### config.mk
export PLATFORM = asap7
export DESIGN_NAME = gate_signature_analyzer
export DESIGN_NICKNAME = d
export VERILOG_FILES = /design/src/rtl/gate_bist_pkg.sv /design/src/rtl/misr_reg.sv /design/src/rtl/gate_signature_analyzer.sv
export SDC_FILE = /design/constraint.sdc
export NUM_CORES = 1
export LEC_CHECK = 0
export BUFFER_PORTS_ARGS = -buffer_cell BUFx2_ASAP7_75t_R
export CORE_AREA = 1 1 13.2 13.4
export CORNER = BC
export CTS_CLUSTER_SIZE = 14
export DETAILED_ROUTE_END_ITERATION = 6
export DIE_AREA = 0 0 14.2 14.4
export SYNTH_ARGS = -nofsm -noshare
export SYNTH_HDL_FRONTEND = slang
export SYNTH_SLANG_ARGS = --single-unit
### constraint.sdc
# times in ps, capacitances in fF
create_clock -name clk -period 231 [get_ports clk]
set_input_delay 34.65 -clock clk [delete_from_list [all_inputs] [get_ports clk]]
set_output_delay 34.65 -clock clk [all_outputs]
set_load 5 [all_outputs]
### src/rtl/gate_bist_pkg.sv
// Shared types and defaults for the gate signature analyzer.
// Sizes and the MISR feedback polynomial live here.
package gate_bist_pkg;

   localparam int WIDTH_DEF = 10;
   localparam int CNT_W_DEF = 16;

   // x^10 + x^7 + 1
   localparam logic [9:0] TAPS_DEF = 10'h240;

   typedef enum logic [1:0] {
      ST_IDLE = 2'd0,
      ST_RUN  = 2'd1,
      ST_DONE = 2'd2
   } state_e;

endpackage

### src/rtl/misr_reg.sv
// Multiple-input signature register.
// Seed load takes priority over a compaction step.
module misr_reg #(
   parameter int                 WIDTH = 10,
   parameter logic [WIDTH-1:0]   TAPS  = 10'h240
) (
   input  logic             clk,
   input  logic             rst_n,
   input  logic             load_i,
   input  logic [WIDTH-1:0] seed_i,
   input  logic             en_i,
   input  logic [WIDTH-1:0] data_i,
   output logic [WIDTH-1:0] sig_o
);

   logic [WIDTH-1:0] sig_q;
   logic [WIDTH-1:0] sig_d;
   logic             fb;

   assign fb = ^(sig_q & TAPS);

   always_comb begin
      sig_d = sig_q;
      if (load_i) begin
         sig_d = seed_i;
      end else if (en_i) begin
         sig_d = {sig_q[WIDTH-2:0], fb} ^ data_i;
      end
   end

   always_ff @(posedge clk) begin
      if (!rst_n) begin
         sig_q <= '0;
      end else begin
         sig_q <= sig_d;
      end
   end

   assign sig_o = sig_q;

endmodule

### src/rtl/gate_signature_analyzer.sv
// Compacts gate-model responses into a MISR signature over a
// programmed pattern count and flags a match with the golden value.
module gate_signature_analyzer
   import gate_bist_pkg::*;
#(
   parameter int               WIDTH = WIDTH_DEF,
   parameter int               CNT_W = CNT_W_DEF,
   parameter logic [WIDTH-1:0] TAPS  = TAPS_DEF
) (
   input  logic             clk,
   input  logic             rst_n,
   input  logic             start,
   input  logic [CNT_W-1:0] n_patterns,
   input  logic [WIDTH-1:0] seed,
   input  logic [WIDTH-1:0] expected,
   input  logic             resp_valid,
   input  logic [WIDTH-1:0] resp_data,
   output logic             resp_ready,
   output logic             busy,
   output logic             done,
   output logic             pass,
   output logic [WIDTH-1:0] signature
);

   state_e           state_q, state_d;
   logic [CNT_W-1:0] cnt_q, cnt_d;
   logic [WIDTH-1:0] exp_q, exp_d;
   logic             load;
   logic             xfer;

   assign load = start && (state_q != ST_RUN);
   assign xfer = resp_valid && (state_q == ST_RUN);

   always_comb begin
      state_d = state_q;
      cnt_d   = cnt_q;
      exp_d   = exp_q;
      unique case (state_q)
         ST_IDLE, ST_DONE: begin
            if (start) begin
               exp_d   = expected;
               cnt_d   = n_patterns;
               state_d = (n_patterns != '0) ? ST_RUN : ST_DONE;
            end
         end
         ST_RUN: begin
            if (xfer) begin
               cnt_d = cnt_q - CNT_W'(1);
               // last pattern: counter exits before it can wrap
               if (cnt_q == CNT_W'(1)) begin
                  state_d = ST_DONE;
               end
            end
         end
         default: state_d = ST_IDLE;
      endcase
   end

   always_ff @(posedge clk) begin
      if (!rst_n) begin
         state_q <= ST_IDLE;
         cnt_q   <= '0;
         exp_q   <= '0;
      end else begin
         state_q <= state_d;
         cnt_q   <= cnt_d;
         exp_q   <= exp_d;
      end
   end

   misr_reg #(
      .WIDTH (WIDTH),
      .TAPS  (TAPS)
   ) u_misr (
      .clk    (clk),
      .rst_n  (rst_n),
      .load_i (load),
      .seed_i (seed),
      .en_i   (xfer),
      .data_i (resp_data),
      .sig_o  (signature)
   );

   assign resp_ready = (state_q == ST_RUN);
   assign busy       = (state_q == ST_RUN);
   assign done       = (state_q == ST_DONE);
   assign pass       = done && (signature == exp_q);

endmodule

==> metrics.md, run 1 <==
| Metric | Value |
|---|---|
| Net Count, Synth | `around 330` |
| Synth Flop Type | `DFFHQNx1` |
| Syn. warnings | `1` |
| N_diodes | `0` |
| Design area | `43.6 sq um` |
| Die Span Y | `around 14 um` |
| Combinational Power Share | `38.0%` |
| RSZ-0062 raised after global routing | `false` |
| DR WL/cell | `approximately 2.1 um` |
| Netlist cell types | `36` |
| M3 WL | `380 um` |
| Worst hold-check path type | `in -> reg` |
| Tmin final | `222 ps` |
| Sequential-to-total area share from yosys stat | `a little under a third` |
| Period utilisation layout | `between 90% and 100%` |
| CTS buffer count | `5` |
| Syn Std Cell Area | `between 30 and 40 sq um` |
| Die W | `around 14 um` |
| Crit path max fanout | `4` |
| Fill cell count | `682` |
| Yosys top cell area share | `between 30% and 40%` |
| Async SR Flop Fraction | `0%` |
| Num rows | `45` |
| Most numerous cell in the Yosys netlist | `DFFHQNx1` |
| GRT Residual Overflow | `0` |
| M4 WL post-DR | `about 110 um` |
| Setup CP Type | `reg -> out` |
| Flops & latches, synth | `38` |
| Clock Path Buffers | `2` |
| Total number of vias | `roughly 3000` |
| Maximum clock rate | `~4500 MHz` |
| Starting density of the core | `about a quarter` |
| Placed cell areas | `about 42 sq um` |
| Post-synth top cells | `DFFHQNx1, INVx1, OA21x2` |
| Power density over cell area | `roughly 19000 nW/um^2` |
| Startpoint Class | `register` |
| Antenna Violating Nets Remaining | `0` |
| Core Box Area | `about 150 sq um` |
| First-pass GRT wire length | `about 1400 um` |
| Final-stage net count | `roughly 390` |
| Largest cells by area after synthesis | `DFFHQNx1, XNOR2x2, OA21x2, OA211x2, AO32x1` |
| Num Clock Sinks | `38` |
| Total GRT Usage | `about 5.3%` |
| Final setup viols | `0` |
| Lkg Pwr | `approximately 0.026 uW` |
| Root buf cell | `BUFx4` |
| CTS tree | `done` |
| Largest net degree at the start of global routing | `33` |
| Setup Skew | `slightly below 2 ps` |
| Yosys top cell by area | `DFFHQNx1` |
| Critical Path RT | `~200 ps` |
| Post-Route WL | `approximately 900 um` |
| Drt via density | `between 7 and 8` |
| Internal power | `567 uW` |
| Final HPWL DP | `about 700 um` |
| Tightest Pin Transition | `83.3 ps` |
| Syn Inst Count | `between 200 and 300` |
| Critical Path AT | `187 ps` |
| Peak VDD IR | `between 3 and 4 mV` |
| Sequential power share | `38.6%` |
| Max-cap violations | `0` |
| P&R area growth vs syn | `19.5%` |
| Die area | `between 200 and 250 sq um` |
| Final max-slew violation count | `0` |
| 1st-iter DRT viols | `93` |
| Number of hold violations in the final report | `0` |
| Syn avg cell area | `between 0.1 and 0.15 sq um` |
| Status | `finished clean` |
| Slew headroom | `74.0%` |
| Switching portion of total power | `about a third` |
| Sequential cell area | `approximately 11 sq um` |
| Share of cells above drive strength 1 | `approximately half` |
| Number of I/O pins | `64` |
| DRC viols | `0` |
| Multi-input gate area | `~22 sq um` |
| Clock share of power | `a little under a quarter` |
| Worst setup EP type | `output port` |
| Setup TNS | `0 ps` |
| Initial DRT Pass Iterations | `4` |
| Port Buf Inserts | `63` |
| Clock Pin Slew Worst Setup and Hold Paths | `approximately 18 ps` |
| Htree depth | `2` |
| RD Place Congestion | `~0.57` |
| Vias in the first global route | `around 2800` |
| Insertion delay to the later sink of the worst-skew pair | `between 40 and 50 ps` |
| DRT M2 WL | `approximately 380 um` |
| NetSw | `274 uW` |
power by group through the flow:
stage | combinational (uW) | sequential, uW | clock [uW]
2_1_floorplan | 282 | 328 | 0
3_3_place_gp | 315 | 333 | 0
3_5_place_dp | 316 | 334 | 0
4_1_cts | 318 | 325 | 197
5_1_grt | 333 | 327 | 205
6_report | 320 | 325 | 197
cells by family (layout without fill, tap and decap cells):
family | Yosys count | count (layout) | synth area share [%]
simple gates | 81 | 81 | 22.3
xor+xnor | 19 | 19 | 8.36
flops | 38 | 38 | 30.4
buf+inv | 51 | 108 | 8.72
compound gates | 92 | 92 | 30.2
worst max-delay path: stages, from the launching register on:
cell and delay, ps:
DFFHQNx1 44, INVx2 14, OA22x2 19, AND5x1 25, AND4x1 23, BUFx2 20
sequential cells by signal, summed over array words and instances (netlist names):
| name | count |
|---|---|
| cnt_q | 16 |
| state_q | 2 |
| u_misr.sig_o | 10 |
| exp_q | 10 |
layer usage:
| layer | up-vias | track usage, % | share of wire, % |
|---|---|---|---|
| M1 | 1153 | - | - |
| M2 | 1607 | 13.7 | 42 |
| M3 | 212 | 8.82 | 41 |
| M4 | 25 | 1.96 | 11 |
| M5 | 0 | 1.96 | 5.0 |
| M6 | 0 | 0 | 0 |
| M7 | - | 0 | 0 |
layout make-up:
cell class,count,area share [%]
inverters,30,3.15
repair buffers,71,12.2
well taps,90,6.03
multi-input cells,192,50.9
clock buffers,7,2.24
flip-flops and latches,38,25.5
stage by stage:
| step | worst slack, ps | util [%] | power [uW] | hold slack, ps | instances |
|---|---|---|---|---|---|
| 3_5_place_dp | 37.2 | 28.7 | 650 | 53.3 | 420 |
| 2_1_floorplan | 47.0 | - | 609 | 39.8 | 281 |
| 6_report | 9.19 | 29.5 | 841 | 9.45 | 428 |
| 4_1_cts | 2.75 | 29.4 | 840 | 7.19 | 427 |
| 5_1_grt | 2.89 | 29.5 | 865 | 9.70 | 428 |
| 3_3_place_gp | 38.9 | 28.7 | 649 | 53.1 | 420 |
cell usage in the layout (no fill, tap or decap), types with 6 or more instances in the layout:
cell,n
OA211x2,20
INVx1,27
NAND2x1,15
OA21x2,25
AND5x1,6
OR3x1,6
AND2x2,9
AO32x1,17
AND4x1,9
AO21x1,10
BUFx3,8
XNOR2x2,19
BUFx2,63
AND3x1,20
DFFHQNx1,36
repair_timing:
item                                   CTS  global route
setup endpoints to repair                2             1
endpoints found under the hold margin    0             0
gates resized for setup                  1             3
hold buffers                             0             0
pin swaps                                0             0
setup buffers                            0             1
path summary, 6_finish.rpt:
kind              startpoint              end  slack (ps)  depth (start not counted)
max          u_misr.sig_o[2]             pass           9                          5
min                  seed[9]  u_misr.sig_o[9]           9                          3
max reg2reg         cnt_q[1]        cnt_q[10]          40                          4
min reg2reg         cnt_q[4]         cnt_q[4]          54                          2
(Power assumes the default switching activity.)
==> run 2: changes to the inputs <==
==> constraint.sdc (replaced) <==
# times in ps, capacitances in fF
create_clock -name clk -period 191 [get_ports clk]
set_input_delay 28.65 -clock clk [delete_from_list [all_inputs] [get_ports clk]]
set_output_delay 28.65 -clock clk [all_outputs]
set_load 10 [all_outputs]
==> run 2 against run 1 <==
Via count rose by 5.1%. Cell count is 7.7% higher. Sequential power is 18% higher. Non-clock buffer count is 32 higher. The flow now finishes with violations (negative setup slack). Global-route usage increased by 0.42 points.
==> metrics.md, run 2 (synthesis results as in run 1) <==
| Metric | Value |
|---|---|
| Setup Skew | `2.44 ps (was 1.96 ps)` |
| Initial DRT Pass Iterations | `4 (unchanged)` |
| Final Power | `1040 uW (was 841 uW)` |
| Total number of vias | `3149 (was 2997)` |
| Final-stage net count | `420 (was 388)` |
| Crit path max fanout | `4 (unchanged)` |
| Combinational Power Share | `44.9% (was 38.0%)` |
| Sequential power share | `36.6% (was 38.6%)` |
| Power density over cell area | `22500 nW/um^2 (was 19300 nW/um^2)` |
| Final max-slew violation count | `0 (unchanged)` |
| Die Span Y | `14.4 um (unchanged)` |
| Maximum clock rate | `around 4800 MHz` |
| Worst setup EP type | `output port (unchanged)` |
| Failing checks | `negative setup slack` |
| Critical Path RT | `162 ps (was 196 ps)` |
| RD Place Congestion | `0.554 (was 0.565)` |
| Core Box Area | `148 sq um (unchanged)` |
| Period utilisation layout | `110%` |
| Total GRT Usage | `5.77% (was 5.35%)` |
| Antenna Violating Nets Remaining | `0 (unchanged)` |
| Most frequent cells in the layout | `BUFx2, BUFx3, DFFHQNx1 (was BUFx2, DFFHQNx1, INVx1)` |
| Placed instance count | `440 (was 420)` |
| 1st-iter DRT viols | `86 (was 93)` |
| Max-cap violations | `0 (unchanged)` |
| Peak VDD IR | `4.74 mV (was 3.46 mV)` |
| Die area | `204 sq um (unchanged)` |
| Final HPWL DP | `744 um (was 689 um)` |
| Port Buf Inserts | `63 (unchanged)` |
| Switching portion of total power | `35.6% (was 32.6%)` |
| Setup CP Type | `reg -> out (unchanged)` |
| Status | `complete, but fails checks (was finished clean)` |
| Placed cell areas | `44.3 sq um (was 42.4 sq um)` |
| Internal power | `673 uW (was 567 uW)` |
| Die W | `14.2 um (unchanged)` |
| P&R area growth vs syn | `27.5% (was 19.5%)` |
| Num rows | `45 (unchanged)` |
| Root buf cell | `BUFx4 (unchanged)` |
| Crit path launch | `u_misr.sig_o[2] (unchanged)` |
| Slew headroom | `84.0% (was 74.0%)` |
| Most common cell after layout, fill and taps aside | `BUFx2 (unchanged)` |
| DRC viols | `0 (unchanged)` |
| Tmin final | `between 200 and 250 ps` |
| RSZ-0062 raised after global routing | `true (was false)` |
| Count of non-filler cells in the finished layout | `461 (was 428)` |
| Lkg Pwr | `0.0295 uW (was 0.0262 uW)` |
| Num Clock Sinks | `38 (unchanged)` |
| Clock share of power | `18.5% (was 23.4%)` |
| Drt via density | `6.83 (was 7.00)` |
| Clock Pin Slew Worst Setup and Hold Paths | `18 ps (about the same)` |
| Final setup viols | `1 (was 0)` |
| Reg2reg setup slack | `7 ps (was 40 ps)` |
| Worst R2R Start | `state_q[0] (was cnt_q[1])` |
| Share of cells above drive strength 1 | `53.9% (was 49.1%)` |
| Number of I/O pins | `64 (unchanged)` |
| Number of hold violations in the final report | `0 (unchanged)` |
| Htree depth | `2 (unchanged)` |
| First-pass GRT wire length | `1480 um (was 1390 um)` |
| Hold wc startpoint | `seed[9] (unchanged)` |
| Setup WS post-layout | `-19.3 ps (was 9.19 ps)` |
| Vias in the first global route | `2956 (was 2764)` |
| CTS buffer count | `5 (unchanged)` |
| Largest net degree at the start of global routing | `24 (was 33)` |
| NetSw | `371 uW (was 274 uW)` |
| Critical Path AT | `182 ps (was 187 ps)` |
| DR WL/cell | `2.11 um (was 2.14 um)` |
| Worst hold-check path type | `in -> reg (unchanged)` |
| Clock Path Buffers | `2 (unchanged)` |
| Layout Utilization | `31.5% (was 29.5%)` |
| Tightest Pin Transition | `51.3 ps (was 83.3 ps)` |
| Post-Route WL | `973 um (was 916 um)` |
| Insertion delay to the later sink of the worst-skew pair | `43 ps (was 41 ps)` |
| Largest register FFs | `16 (unchanged)` |
| Design area | `46.5 sq um (was 43.6 sq um)` |
| GRT Residual Overflow | `0 (unchanged)` |
| Startpoint Class | `register (unchanged)` |
| Starting density of the core | `24.7% (unchanged)` |
| N_diodes | `0 (unchanged)` |
| CTS tree | `done (unchanged)` |
| Most flop-heavy register | `cnt_q (unchanged)` |
-- run 2: worst paths after layout --
check        cells past startpoint              end
max                              5             pass
min reg2reg                      2         cnt_q[4]
min                              3  u_misr.sig_o[9]
max reg2reg                      6         cnt_q[7]
-- run 2: routing by layer --
layer	global-route usage (%)	up-vias	wire length, um
M6	0	0	0
M3	10.7	239	431
M5	1.92	0	42
M2	13.4	1658	377
M4	2.20	34	121
M7	0	-	0
M1	-	1218	-
-- run 2: final cells by class --
class	instances	area (sq um)
fillers	703	101
multi-input cells	192	22.2
flip-flops and latches	38	11.1
repair buffers	103	8.34
well taps	90	2.62
inverters	30	1.40
clock buffers	6	0.627
clock inverters	2	0.146
-- run 2: worst max-delay path, cell delays in order, from the launching register on --
cell,delay [ps]
DFFHQNx1,42
INVx2,12
OA22x2,18
AND5x1,25
AND4x1,24
BUFx6f,17
-- run 2: per-stage QoR --
stage	worst slack, ps	setup TNS, ps	hold WS (ps)
floorplan	0.0864	0	33.8
global placement	7.85	0	48.5
detailed placement	6.43	0	48.5
CTS	-20.2	-20.2	1.19
global route	-25.5	-26.5	0.731
finish	-19.3	-19.3	1.74
-- run 2: timing repair --
item,in CTS,in global routing
gates resized for setup,9,4
pin swaps,2,0
hold buffers,0,0
endpoints found under the setup margin,4,3
setup buffers,10,3
gates cloned,0,0
-- run 2: power groups by stage --
stage	combinational (uW)	sequential [uW]	clock [uW]
2_1_floorplan	360	397	0
3_3_place_gp	445	395	0
3_5_place_dp	446	395	0
4_1_cts	464	383	195
5_1_grt	487	385	203
6_report	469	383	193
==> run 3: changes to the inputs <==
--- a/config.mk
+++ b/config.mk
@@ -14,3 +14,4 @@
 export SYNTH_ARGS = -nofsm -noshare
 export SYNTH_HDL_FRONTEND = slang
 export SYNTH_SLANG_ARGS = --single-unit
+export TNS_END_PERCENT = 30
==> run 3 against run 2 <==
The run still ends with negative setup slack unresolved. Register-to-register slack improved by 2 ps. Flip-flop and latch count unchanged. Total power decreased by 0.40%. Design area decreased by 1.0%. Die area unchanged. Setup slack got worse by 0.24 ps. Critical path type unchanged. Critical endpoint unchanged.
==> metrics.md, run 3 (synthesis results as in run 1) <==
| Metric | Value |
|---|---|
| Status | `complete, but fails checks (unchanged)` |
| Failing checks | `negative setup slack (unchanged)` |
| 1st-iter DRT viols | `82 (was 86)` |
| Hold wc startpoint | `seed[9] (unchanged)` |
| Total GRT Usage | `5.74% (was 5.77%)` |
| Share of cells above drive strength 1 | `53.0% (was 53.9%)` |
| Num Clock Sinks | `38 (unchanged)` |
| GRT Residual Overflow | `0 (unchanged)` |
| Hold path endpoint | `u_misr.sig_o[9] (unchanged)` |
| Final setup viols | `3 (was 1)` |
| Fill cell count | `700 (was 703)` |
| Largest net degree at the start of global routing | `24 (unchanged)` |
| Die W | `14.2 um (unchanged)` |
| Vias in the first global route | `2936 (was 2956)` |
| Post-Route WL | `972 um (was 973 um)` |
| Setup CP Type | `reg -> out (unchanged)` |
| Period utilisation layout | `110% (about the same)` |
| Setup Skew | `2.38 ps (was 2.44 ps)` |
| Port Buf Inserts | `63 (unchanged)` |
| Max-cap violations | `0 (unchanged)` |
| Worst R2R Start | `cnt_q[1] (was state_q[0])` |
| Clock Pin Slew Worst Setup and Hold Paths | `18 ps (about the same)` |
| Num rows | `45 (unchanged)` |
| Slew headroom | `83.8% (was 84.0%)` |
| Tightest Pin Transition | `52.0 ps (was 51.3 ps)` |
| Most common cell after layout, fill and taps aside | `BUFx2 (unchanged)` |
| Setup WS post-layout | `-19.6 ps (was -19.3 ps)` |
| RD Place Congestion | `0.554 (unchanged)` |
| Reg2Reg Depth | `4 (was 6)` |
| Layout Utilization | `31.2% (was 31.5%)` |
| Final HPWL DP | `744 um (unchanged)` |
| Most frequent cells in the layout | `BUFx2, DFFHQNx1, BUFx3 (was BUFx2, BUFx3, DFFHQNx1)` |
| Worst setup EP type | `output port (unchanged)` |
| Number of hold violations in the final report | `0 (unchanged)` |
| Worst hold-check path type | `in -> reg (unchanged)` |
| Total number of vias | `3119 (was 3149)` |
| N_diodes | `0 (unchanged)` |
| RSZ-0062 raised after global routing | `true (unchanged)` |
| Die area | `204 sq um (unchanged)` |
| Critical Path RT | `162 ps (about the same)` |
| Final-stage net count | `415 (was 420)` |
| Drt via density | `6.84 (was 6.83)` |
| P&R area growth vs syn | `26.3% (was 27.5%)` |
| DR WL/cell | `2.13 um (was 2.11 um)` |
| Largest register FFs | `16 (unchanged)` |
| DRC viols | `0 (unchanged)` |
| Placed cell areas | `44.3 sq um (unchanged)` |
| Peak VDD IR | `4.74 mV (about the same)` |
| Worst Hold Depth | `3 (unchanged)` |
| Startpoint Class | `register (unchanged)` |
| Die Span Y | `14.4 um (unchanged)` |
| CTS tree | `done (unchanged)` |
| Tmin final | `211 ps (was 210 ps)` |
| CTS buffer count | `5 (unchanged)` |
| Place WS | `6.43 ps (unchanged)` |
| Lkg Pwr | `0.0289 uW (was 0.0295 uW)` |
| CTS Hold Bufs | `0 (unchanged)` |
| Critical Path AT | `182 ps (about the same)` |
| Design area | `46.0 sq um (was 46.5 sq um)` |
| Crit path max fanout | `4 (unchanged)` |
| Core Box Area | `148 sq um (unchanged)` |
| Worst reg2reg path endpoint | `cnt_q[10] (was cnt_q[7])` |
| Power density over cell area | `22600 nW/um^2 (was 22500 nW/um^2)` |
| Htree depth | `2 (unchanged)` |
| First-pass GRT wire length | `1480 um (about the same)` |
| Maximum clock rate | `4750 MHz (about the same)` |
| Insertion delay to the later sink of the worst-skew pair | `43 ps (about the same)` |
| Antenna Violating Nets Remaining | `0 (unchanged)` |
| Clock Path Buffers | `2 (unchanged)` |
| Number of I/O pins | `64 (unchanged)` |
| Root buf cell | `BUFx4 (unchanged)` |
| Starting density of the core | `24.7% (unchanged)` |
| Reg2reg setup slack | `10 ps (was 7 ps)` |
| Initial DRT Pass Iterations | `4 (unchanged)` |
| Final max-slew violation count | `0 (unchanged)` |
| Most flop-heavy register | `cnt_q (unchanged)` |
## run 3: where the power goes
group / internal, uW / switching, uW / leakage (uW)
clock: 81.0 / 112 / 0.000565
sequential: 351 / 31.7 / 0.00618
combinational: 238 / 227 / 0.0222
total: 670 / 370 / 0.0289
## run 3: layout make-up
cell class                      instances  area, sq um  area share (%)
Clock buffer                            6        0.627            1.36
Clock inverter                          2        0.146           0.317
Inverter                               30         1.40            3.04
Multi-Input combinational cell        192         22.2            48.2
Sequential cell                        38         11.1            24.1
Tap cell                               90         2.62            5.71
Timing Repair Buffer                   98         7.93            17.2
## run 3: layer usage
metal,vias up,global-route usage [%],wire length (um)
M7,-,0,0
M2,1633,13.4,373
M4,30,2.14,124
M1,1208,-,-
M5,0,1.88,39
M6,0,0,0
M3,248,10.7,435
## run 3: what timing repair did
item,in CTS,in global routing
endpoints found under the hold margin,0,0
setup endpoints to repair,4,4
gates cloned,0,0
setup buffers,7,1
pin swaps,2,0
resized for setup,13,0
## run 3: metrics by stage
step	total power (uW)	hold WS (ps)	std cells	TNS, ps
after detailed placement	841	48.5	440	0
after floorplan	757	33.8	281	0
after global routing	1070	0.731	456	-48.4
after CTS	1040	1.19	455	-24.7
after global placement	840	48.5	440	0
final	1040	1.47	456	-25.2
## run 3: critical path, stage by stage (launching register included)
cell and delay, ps:
DFFHQNx1 42, INVx2 12, OA22x2 18, AND5x1 25, AND4x1 24, BUFx6f 17
## run 3: worst max-delay path by stage
| stage | start | endpoint | slack, ps | depth (start not counted) |
|---|---|---|---|---|
| 4_1_cts | u_misr.sig_o[2] | pass | -20 | 5 |
| 5_1_grt | u_misr.sig_o[2] | pass | -26 | 5 |
| 3_3_place_gp | cnt_q[1] | cnt_q[15] | 8 | 4 |
| 2_1_floorplan | u_misr.sig_o[2] | pass | 0.09 | 4 |
| 6_report | u_misr.sig_o[2] | pass | -20 | 5 |
| 3_5_place_dp | cnt_q[1] | cnt_q[15] | 6 | 4 |
